===== config.mk =====
export PLATFORM = asap7
export DESIGN_NAME = spi_master_arb
export DESIGN_NICKNAME = d
export VERILOG_FILES = /design/src/rtl/spi_master_arb.sv
export SDC_FILE = /design/constraint.sdc
export NUM_CORES = 1
export LEC_CHECK = 0
export BUFFER_PORTS_ARGS = -buffer_cell BUFx2_ASAP7_75t_R
export CORE_UTILIZATION = 45
export CORNER = TC
export CTS_CLUSTER_SIZE = 40
export DETAILED_ROUTE_END_ITERATION = 16
export HOLD_SLACK_MARGIN = 10.0
export PLACE_DENSITY = 0.72
export SLEW_MARGIN = 15
export SYNTH_ARGS = -nofsm -noshare
export SYNTH_HDL_FRONTEND = slang
export SYNTH_SLANG_ARGS = --single-unit

===== constraint.sdc =====
# times in ps, capacitances in fF
create_clock -name sys_clk -period 330 [get_ports sys_clk]
set_input_delay 66 -clock sys_clk [delete_from_list [all_inputs] [get_ports sys_clk]]
set_output_delay 66 -clock sys_clk [all_outputs]
set_load 5 [all_outputs]

===== src/rtl/spi_master_arb.sv =====
`default_nettype none
// ---------------------------------------------------------------------------
// spi_master_arb: round-robin arbiter sharing one SPI mode-3 master among NREQ
// byte-stream requesters; CS held across multi-byte transactions. Rev 1.0
// ---------------------------------------------------------------------------
module spi_master_arb #(
  parameter int NREQ     = 2,
  parameter int CLK_DIV  = 4,
  parameter int CS_SETUP = 2,
  localparam int IDW     = (NREQ > 1) ? $clog2(NREQ) : 1
) (
  input  logic              sys_clk,
  input  logic              sys_rst_n,
  input  logic [NREQ-1:0]   req_valid_i,
  input  logic [8*NREQ-1:0] req_data_i,
  input  logic [NREQ-1:0]   req_last_i,
  output logic [NREQ-1:0]   req_ready_o,
  output logic              rsp_valid_o,
  output logic [7:0]        rsp_data_o,
  output logic [IDW-1:0]    rsp_id_o,
  output logic              busy_o,
  output logic              spi_clk_o,
  output logic              spi_mosi_o,
  output logic              spi_cs_o,
  input  logic              spi_miso_i
);

  localparam int CNT_MAX = (CLK_DIV > CS_SETUP) ? CLK_DIV : CS_SETUP;
  localparam int CW      = (CNT_MAX > 1) ? $clog2(CNT_MAX) : 1;

  typedef enum logic [2:0] {
    IDLE  = 3'd0,
    SETUP = 3'd1,
    LOAD  = 3'd2,
    SHIFT = 3'd3,
    HOLD  = 3'd4
  } state_t;

  state_t         state_q, state_d;
  logic [IDW-1:0] gnt_q, gnt_d;
  logic [IDW-1:0] ptr_q, ptr_d;
  logic [CW-1:0]  cnt_q, cnt_d;
  logic [2:0]     bit_q, bit_d;
  logic [7:0]     tx_q, tx_d;
  logic [7:0]     rx_q, rx_d;
  logic           last_q, last_d;
  logic           sclk_q, sclk_d;
  logic           mosi_q, mosi_d;
  logic           cs_q, cs_d;
  logic           rsp_valid_q, rsp_valid_d;
  logic [7:0]     rsp_data_q, rsp_data_d;
  logic [IDW-1:0] rsp_id_q, rsp_id_d;

  logic [NREQ-1:0] rot;
  logic            arb_hit;
  logic [IDW-1:0]  arb_idx;
  logic            sel_valid;
  logic [7:0]      sel_data;
  logic            sel_last;

  // Rotate valids so bit 0 is the requester at the RR pointer.
  always_comb begin
    rot     = NREQ'({req_valid_i, req_valid_i} >> ptr_q);
    arb_hit = 1'b0;
    arb_idx = '0;
    for (int k = 0; k < NREQ; k++) begin
      if (!arb_hit && rot[k]) begin
        arb_hit = 1'b1;
        arb_idx = (int'(ptr_q) + k >= NREQ) ? IDW'(int'(ptr_q) + k - NREQ)
                                            : IDW'(int'(ptr_q) + k);
      end
    end
  end

  always_comb begin
    sel_valid   = 1'b0;
    sel_data    = '0;
    sel_last    = 1'b0;
    req_ready_o = '0;
    for (int k = 0; k < NREQ; k++) begin
      if (gnt_q == IDW'(k)) begin
        sel_valid      = req_valid_i[k];
        sel_data       = req_data_i[8*k +: 8];
        sel_last       = req_last_i[k];
        req_ready_o[k] = (state_q == LOAD);
      end
    end
  end

  always_comb begin
    state_d     = state_q;
    gnt_d       = gnt_q;
    ptr_d       = ptr_q;
    cnt_d       = cnt_q;
    bit_d       = bit_q;
    tx_d        = tx_q;
    rx_d        = rx_q;
    last_d      = last_q;
    sclk_d      = sclk_q;
    mosi_d      = mosi_q;
    cs_d        = cs_q;
    rsp_valid_d = 1'b0;
    rsp_data_d  = rsp_data_q;
    rsp_id_d    = rsp_id_q;
    unique case (state_q)
      IDLE: begin
        if (arb_hit) begin
          gnt_d   = arb_idx;
          cs_d    = 1'b0;
          cnt_d   = '0;
          state_d = SETUP;
        end
      end
      SETUP: begin
        if (cnt_q == CW'(CS_SETUP - 1)) begin
          cnt_d   = '0;
          state_d = LOAD;
        end else begin
          cnt_d = cnt_q + CW'(1);
        end
      end
      LOAD: begin
        // First SCLK fall coincides with capture; MSB is already on MOSI.
        if (sel_valid) begin
          tx_d    = {sel_data[6:0], 1'b0};
          mosi_d  = sel_data[7];
          last_d  = sel_last;
          cnt_d   = '0;
          bit_d   = '0;
          sclk_d  = 1'b0;
          state_d = SHIFT;
        end
      end
      SHIFT: begin
        if (cnt_q != CW'(CLK_DIV - 1)) begin
          cnt_d = cnt_q + CW'(1);
        end else begin
          cnt_d = '0;
          if (!sclk_q) begin
            sclk_d = 1'b1;
            rx_d   = {rx_q[6:0], spi_miso_i};
          end else if (bit_q == 3'd7) begin
            rsp_valid_d = 1'b1;
            rsp_data_d  = rx_q;
            rsp_id_d    = gnt_q;
            state_d     = last_q ? HOLD : LOAD;
          end else begin
            bit_d  = bit_q + 3'd1;
            sclk_d = 1'b0;
            mosi_d = tx_q[7];
            tx_d   = {tx_q[6:0], 1'b0};
          end
        end
      end
      HOLD: begin
        if (cnt_q == CW'(CS_SETUP - 1)) begin
          cnt_d   = '0;
          cs_d    = 1'b1;
          ptr_d   = (gnt_q == IDW'(NREQ - 1)) ? '0 : gnt_q + IDW'(1);
          state_d = IDLE;
        end else begin
          cnt_d = cnt_q + CW'(1);
        end
      end
      default: state_d = IDLE;
    endcase
  end

  always_ff @(posedge sys_clk) begin
    if (!sys_rst_n) begin
      state_q     <= IDLE;
      gnt_q       <= '0;
      ptr_q       <= '0;
      cnt_q       <= '0;
      bit_q       <= '0;
      tx_q        <= '0;
      rx_q        <= '0;
      last_q      <= 1'b0;
      sclk_q      <= 1'b1;
      mosi_q      <= 1'b0;
      cs_q        <= 1'b1;
      rsp_valid_q <= 1'b0;
      rsp_data_q  <= '0;
      rsp_id_q    <= '0;
    end else begin
      state_q     <= state_d;
      gnt_q       <= gnt_d;
      ptr_q       <= ptr_d;
      cnt_q       <= cnt_d;
      bit_q       <= bit_d;
      tx_q        <= tx_d;
      rx_q        <= rx_d;
      last_q      <= last_d;
      sclk_q      <= sclk_d;
      mosi_q      <= mosi_d;
      cs_q        <= cs_d;
      rsp_valid_q <= rsp_valid_d;
      rsp_data_q  <= rsp_data_d;
      rsp_id_q    <= rsp_id_d;
    end
  end

  assign rsp_valid_o = rsp_valid_q;
  assign rsp_data_o  = rsp_data_q;
  assign rsp_id_o    = rsp_id_q;
  assign busy_o      = (state_q != IDLE);
  assign spi_clk_o   = sclk_q;
  assign spi_mosi_o  = mosi_q;
  assign spi_cs_o    = cs_q;

endmodule
`default_nettype wire


Yosys cells after proc, flatten, opt, wreduce, memory -nomap -nowiden
Index checks and enable logic that the tools add are counted.
{ "word_totals": {"reg_bits": 40, "latch_bits": 0, "mem_bits_rw": 0, "rom_bits": 0, "in_bits": 23, "out_inout_bits": 16, "elab_cells": 110, "n_memories": 0} }
{ "op_classes": {"addsub": 6, "mul": 0, "div": 0, "order_cmp": 2, "n_eq_ne": 15, "shift": 1, "muxes": 49, "bitwise_logic": 4, "reduce_logical": 19} }
{ "ops": {"columns": ["op", "n"], "rows": [
  ["$mux W8", 5],
  ["$mux W3", 12],
  ["$mux W1", 21],
  ["$ne A2 B2 Y1 const B", 9],
  ["$pmux W8 S2", 1],
  ["$pmux W3 S5", 1],
  ["$reduce_and A3 Y1", 4],
  ["$mux W2", 4],
  ["$pmux W2 S4", 1],
  ["$reduce_and A7 Y1", 1],
  ["$eq A3 B2 Y1 const B", 2],
  ["$eq A3 B3 Y1 const B", 2],
  ["$pmux W1 S2", 3],
  ["$pmux W3 S2", 1],
  ["$reduce_and A2 Y1", 3],
  ["$reduce_and A5 Y1", 1],
  ["$not A1 Y1", 4],
  ["$reduce_and A4 Y1", 1],
  ["$reduce_bool A2 Y1", 2],
  ["$reduce_bool A4 Y1", 1],
  ["$reduce_or A4 Y1", 1],
  ["$shr A4 B1 Y2", 1],
  ["$add A3 B1 Y3 const B", 1],
  ["$eq A3 B1 Y1 const B", 1],
  ["12 further kinds", 13]
]} }

Depth between registers and ports, before layout
Gate-level depths: netlist (run 1).
{ "logic_depth": {"ltp_word": 7, "ltp_mapped": 7, "ltp_nobuf": 5} }

Worst setup path before layout (run 1)
Ideal clock, no wire load.
{ "synth_timing": {"path_kind": "flip-flop to flip-flop", "startpoint": "register state_q[0]", "endpoint": "register bit_q[2]", "setup_time_ps": 20.1, "arrival_ps": 221.9, "required_ps": 309.9, "path_slack_ps": 88.0, "stages_incl_launch_ff": 8, "path_buffers": 2, "synth_period_minus_slack_ps": 242.0, "cell_sequence": "DFFHQNx1 BUFx6f NOR2x2 AND4x1 AO22x2 BUFx6f AND3x1 OA211x2"} }
{ "synth_via": {"elab_chain_len": 3, "elab_cells_between_ends": 9, "cone_classes": "eq/ne: 6; mux: 1; reduce/logical: 2"} }
{ "synth_rtl": {"columns": ["item", "line_no", "text"], "rows": [
  ["from (decl)", "39", "state_t state_q, state_d;"],
  ["from (signal assigned)", "186", "state_q <= state_d;"],
  ["$eq A3 B2 Y1", "105", "unique case (state_q)"],
  ["$ne A2 B2 Y1 (no line) or $reduce_bool A2 Y1 (tied branches)", null, null],
  ["$reduce_and A5 Y1 (no line)", null, null],
  ["to (signal assigned)", "190", "bit_q <= bit_d;"],
  ["to (decl)", "43", "logic [2:0] bit_q, bit_d;"]
]} }
Several ways; a longest one is shown, not always the timed one.
A chain may end at the register's enable or synchronous reset.

Worst setup path in the final report (run 1)
{ "layout_timing": {"startpoint": "register state_q[0]", "endpoint": "output req_ready_o[0]"} }
{ "layout_via": {"elab_chain_len": 2} }
{ "layout_rtl": {"columns": ["item", "line_no", "text"], "rows": [
  ["$eq A3 B2 Y1", "85", "req_ready_o[k] = (state_q == LOAD);"],
  ["$mux W1", "81", "if (gnt_q == IDW'(k)) begin"],
  ["to (decl)", "17", "output logic [NREQ-1:0] req_ready_o,"]
]} }
No other way between the ends.

==> impl_metrics.json, run 1 <==
{
  "yosys_warnings": 1,
  "clock-sinks": 39,
  "pin_count": 39,
  "hold_end": "rx_q[0]",
  "worst_slew_pin_slew_ps": 127.5,
  "period_needed_ps": 318.7,
  "rsz0062_at_grt": "false",
  "timing.hold.ws_ps": 41.43,
  "cap_violations": 0,
  "cts_inserted_buffers": 5,
  "seqPwrFrac_pct": 49.1,
  "top_usage_layer": "M2",
  "clockRootBuffer": "BUFx2",
  "path_max_fanout": 8,
  "finalInstanceArea_um2": 33.64,
  "crit_required_ps": 264,
  "drcViolationCount": 0,
  "power_density_nw_per_um2": 9582,
  "clk_path_buf_depth": 2,
  "drtPass1Iterations": 4,
  "r2r-start": "state_q[0]",
  "grt_pass1_vias": 1969,
  "final_cell_mix": "BUFx2 (43), INVx1 (41), DFFHQNx1 (37), OA211x2 (29), NAND2x1 (22)",
  "finalSetupViolCount": 0,
  "r2r-end": "rsp_data_o[2]",
  "layout_commonest_cell": "BUFx2",
  "clk_pin_slew_ps": 37,
  "p_int_w": 0.0002237,
  "synth.ff_latch_count": 39,
  "core_um2": 63.00,
  "worst_slack_ps": 11.31,
  "dp.final_hpwl_um": 357.6,
  "r2r_slack_ps": 44,
  "finish.utilization_pct": 53.39,
  "start_util_pct": 46.73,
  "ir_worst_vdd_v": 0.002256,
  "ant_nets": 0,
  "dpl_cell_area_um2": 32.85,
  "preCtsSetupSlack_ps": 38.67,
  "wire_per_inst_um": 1.485,
  "finClkSkew_ps": 5.748,
  "fin_setup_tns_ps": 0,
  "clock_latency_ps": 53,
  "antenna_cells": 0,
  "slew_violations": 0,
  "ys_async_sr_fraction_pct": 0,
  "use_m4_pct": 2.393,
  "crit_type": "flip-flop to primary output",
  "arrival_ps": 253,
  "leakagePower_nw": 31.59,
  "wl_um": 490,
  "crit_path_end_kind": "primary output",
  "whs_path_depth": 2,
  "p_comb_share_pct": 25.6,
  "syn_to_final_growth_pct": 14.26,
  "use_m3_pct": 11.63,
  "vias": 2066,
  "power_frac_clock_pct": 25.3,
  "startpoint_type": "flip-flop",
  "num_rows": 29,
  "drt_iter0_markers": 51,
  "finalCritPeriodShare_pct": 96.57,
  "grt_pass1_wl_um": 820,
  "synth-main-ff-cell": "DFFHQNx1",
  "seq_area_frac_synth_pct": 38.63,
  "hold_violations": 0,
  "cts_tree": "done",
  "syn_inst": 236,
  "hp-start": "spi_miso_i",
  "swShare_pct": 30.58,
  "globalplace.congestion": 0.5430,
  "grt_use_total_pct": 6.146,
  "slew_headroom_pct": 60.15,
  "post-cts-setup-buffer-count": 0,
  "layout-drive-gt1-share_pct": 41.18,
  "cts_resized": 0,
  "worstRegToRegCells": 6,
  "status": "completed",
  "final_nets": 294,
  "vias_per_cell": 6.261,
  "p_sw_w": 0.00009855,
  "max_clock_freq_mhz": 3138,
  "htreeDepth": 2,
  "synth_area_um2": 29.44,
  "worstHoldPathType": "input pin to flip-flop",
  "cts_hold_repair.buffers": 0,
  "die_area_um2": 101.7,
  "dieWidth_um": 10.09,
  "m2_usage_pct": 13.62,
  "grt_max_degree": 42,
  "ys_types": 30,
  "die_h_um": 10.09,
  "filler_cell_count": 343,
  "numPortBuffers": 38,
  "avgSynthCellArea_um2": 0.1247,
  "grt-ovfl-total": 0,
  "syn_nets": 259
}
==> per-layer routing <==
layer,up-vias,share of wire (%),wire [um]
M5,0,5.3,26
M2,1079,40,197
M1,868,-,-
M4,27,8.2,40
M3,92,46,225
M7,-,0,0
M6,0,0,0
==> worst max path at each step <==
stage	startpoint	end	slack, ps	depth (start not counted)
4_1_cts	state_q[0]	req_ready_o[0]	1	4
3_5_place_dp	state_q[0]	rsp_data_o[1]	39	5
6_report	state_q[0]	req_ready_o[0]	11	4
5_1_grt	state_q[0]	req_ready_o[0]	1	4
2_1_floorplan	state_q[0]	bit_q[2]	88	7
3_3_place_gp	state_q[0]	rsp_data_o[0]	43	5
==> kinds of logic after synthesis <==
group,synth area share [%]
compound gates,28.48
simple gates,20.60
buf+inv,11.74
flops,38.63
xor+xnor,0.5448
==> per-stage QoR <==
step,instances,power [W]
2_1_floorplan,236,0.0002370
3_3_place_gp,322,0.0002465
3_5_place_dp,322,0.0002470
4_1_cts,330,0.0003233
5_1_grt,330,0.0003317
6_report,330,0.0003223
==> cells in the mapped netlist, types with 4 or more instances <==
library cell / number / area [um2]
INVx1: 41 / 1.793
AND3x1: 8 / 0.6998
OA211x2: 29 / 3.383
DFFHQNx1: 39 / 11.37
NOR2x1: 4 / 0.3499
OAI21x1: 9 / 1.050
BUFx2: 10 / 0.7290
AO21x1: 18 / 1.575
NAND2x1: 22 / 1.925
AO221x1: 6 / 0.8748
BUFx6f: 5 / 0.7290
AND2x2: 15 / 1.312
==> power groups by stage <==
stage / combinational [W] / sequential (W) / clock, W
3_5_place_dp: 0.0000826 / 0.000164 / 0
6_report: 0.0000826 / 0.000158 / 0.0000814
2_1_floorplan: 0.0000779 / 0.000159 / 0
3_3_place_gp: 0.0000824 / 0.000164 / 0
5_1_grt: 0.0000866 / 0.000159 / 0.0000864
4_1_cts: 0.0000829 / 0.000158 / 0.0000825
==> final cells by class <==
| class | instances | area, um2 | area share, % |
|---|---|---|---|
| clock buffer | 7 | 0.6853 | 2.037 |
| clock inverter | 1 | 0.07290 | 0.2167 |
| inverter | 41 | 1.793 | 5.332 |
| multi-input combinational | 139 | 14.61 | 43.43 |
| sequential | 39 | 11.40 | 33.90 |
| tap | 58 | 1.691 | 5.028 |
| timing repair buffer | 45 | 3.383 | 10.06 |
==> sequential cells by signal, summed over array words and instances (netlist names), 2 cells and up <==
name	count
state_q	3
bit_q	3
rx_q	8
cnt_q	2
rsp_data_o	8
tx_q	7
==> worst max-delay path, stage by stage (launching register included) <==
cell and delay, ps:
DFFHQNx2 88, NAND2x2 30, NOR2x1 26, AND2x2 27
BUFx2 27
Power figures use the tool's default switching activity.
==> run 2: changes to the inputs <==
CTS_CLUSTER_DIAMETER = 50   (was unset)
PLACE_DENSITY = 0.74   (was 0.72)
clock period = 260 ps   (was 330 ps; I/O delays follow)
==> impl_metrics.json, run 2 (same netlist as run 1, synthesis figures left out) <==
{
  "status": "finished with violations",
  "violations": "negative setup slack",
  "path_max_fanout": 4,
  "r2r_slack_ps": -7,
  "vias_per_cell": 6.289,
  "crit_required_ps": 208,
  "vias": 2245,
  "preCtsSetupSlack_ps": 4.934,
  "die_area_um2": 101.7,
  "drt_iter0_markers": 36,
  "ant_nets": 0,
  "power_frac_clock_pct": 20.1,
  "clockRootBuffer": "BUFx2",
  "die_h_um": 10.09,
  "arrival_ps": 231,
  "worstHoldPathType": "input pin to flip-flop",
  "cts_tree": "done",
  "r2r-start": "gnt_q",
  "clock-sinks": 39,
  "p_comb_share_pct": 35.0,
  "num_rows": 29,
  "startpoint_type": "flip-flop",
  "place_inst": 336,
  "power_density_nw_per_um2": 11690,
  "layout-drive-gt1-share_pct": 47.83,
  "worstRegToRegCells": 8,
  "p_sw_w": 0.0001374,
  "crit_path_end_kind": "primary output",
  "crit_start": "state_q[0]",
  "worst_slack_ps": -22.60,
  "dieWidth_um": 10.09,
  "finalSetupViolCount": 10,
  "max_clock_freq_mhz": 3539,
  "syn_to_final_growth_pct": 25.51,
  "dp.final_hpwl_um": 375.1,
  "drcViolationCount": 0,
  "htreeDepth": 2,
  "start_util_pct": 46.73,
  "globalplace.congestion": 0.5258,
  "final_nets": 321,
  "swShare_pct": 31.81,
  "clock_latency_ps": 54,
  "numPortBuffers": 38,
  "core_um2": 63.00,
  "cts_hold_repair.buffers": 0,
  "grt-ovfl-total": 0,
  "finClkSkew_ps": 5.398,
  "final_cell_mix": "INVx1 (41), BUFx2 (41), DFFHQNx1 (39), OA211x2 (29), BUFx3 (29)",
  "seqPwrFrac_pct": 44.9,
  "p_int_w": 0.0002944,
  "r2r-end": "spi_mosi_o",
  "grt_use_total_pct": 6.648,
  "grt_pass1_vias": 2113,
  "rsz0062_at_grt": "true",
  "pin_count": 39,
  "slew_headroom_pct": 78.31,
  "crit_end": "req_ready_o[0]",
  "finish.utilization_pct": 58.64,
  "finalCritPeriodShare_pct": 108.7,
  "clk_path_buf_depth": 2,
  "period_needed_ps": 282.6,
  "cap_violations": 0,
  "antenna_cells": 0,
  "instances_no_fill": 357,
  "leakagePower_nw": 38.68,
  "clk_pin_slew_ps": 34,
  "grt_pass1_wl_um": 878,
  "crit_type": "flip-flop to primary output",
  "cts_inserted_buffers": 5,
  "drtPass1Iterations": 3,
  "ir_worst_vdd_v": 0.002723,
  "grt_max_degree": 23,
  "slew_violations": 0,
  "hold_violations": 0,
  "wl_um": 546,
  "wire_per_inst_um": 1.529,
  "worst_slew_pin_slew_ps": 69.41
}
run 2: power by group through the flow:
| stage | Clock, W | Combinational (W) | Sequential (W) |
|---|---|---|---|
| final | 0.0000868 | 0.000151 | 0.000194 |
| after CTS | 0.0000875 | 0.000137 | 0.000194 |
| after global routing | 0.0000935 | 0.000157 | 0.000194 |
| after detailed placement | 0 | 0.000122 | 0.000204 |
| after floorplan | 0 | 0.0000989 | 0.000202 |
| after global placement | 0 | 0.000122 | 0.000203 |
run 2: through the flow:
stage                     area, um2  hold slack, ps  setup TNS (ps)  power [W]
after floorplan               29.44           66.68               0  0.0003008
final                         36.95           26.33          -109.7  0.0004319
after global routing          36.95           21.91          -195.5  0.0004444
after CTS                     35.53           24.71          -70.44  0.0004181
after detailed placement      34.13           69.26               0  0.0003256
after global placement        34.13           68.48               0  0.0003253
run 2: final cells by class:
cell class	instances	area (um2)
flip-flops and latches	39	11.37
clock inverters	2	0.1458
inverters	41	1.793
fillers	340	26.05
multi-input cells	139	15.18
well taps	58	1.691
clock buffers	6	0.4374
repair buffers	72	6.328
run 2: worst min path at each step:
stage                     startpoint     endpoint  slack (ps)  cells after the start
after floorplan            sys_rst_n  rsp_valid_o          67                      2
after global placement       tx_q[1]      tx_q[1]          68                      2
final                     spi_miso_i      rx_q[0]          26                      2
after global routing      spi_miso_i      rx_q[0]          22                      2
after detailed placement     tx_q[1]      tx_q[1]          69                      2
after CTS                 spi_miso_i      rx_q[0]          25                      2
run 2: critical path, cell delays in order (launching register included):
cell and delay (ps):
DFFHQNx1 60, BUFx3 26, NAND2x2 13, NOR2x1 15, BUFx3 24, AND2x4 20, BUFx6f 18
run 2: timing repair:
item	in CTS	in global routing
endpoints found under the hold margin	0	0
resized for setup	10	14
setup buffers	6	6
gates cloned	0	1
endpoints found under the setup margin	3	19
pin swaps	0	13
run 2: per-layer routing:
| metal | vias to the layer above | wire [um] | part of all wire [%] | global-route usage, % |
|---|---|---|---|---|
| M2 | 1177 | 213 | 39 | 14.78 |
| M3 | 111 | 258 | 47 | 12.45 |
| M5 | 0 | 25 | 4.6 | 2.747 |
| M7 | - | 0 | 0 | 0 |
| M6 | 0 | 0 | 0 | 0 |
| M1 | 922 | - | - | - |
| M4 | 35 | 47 | 8.6 | 2.676 |
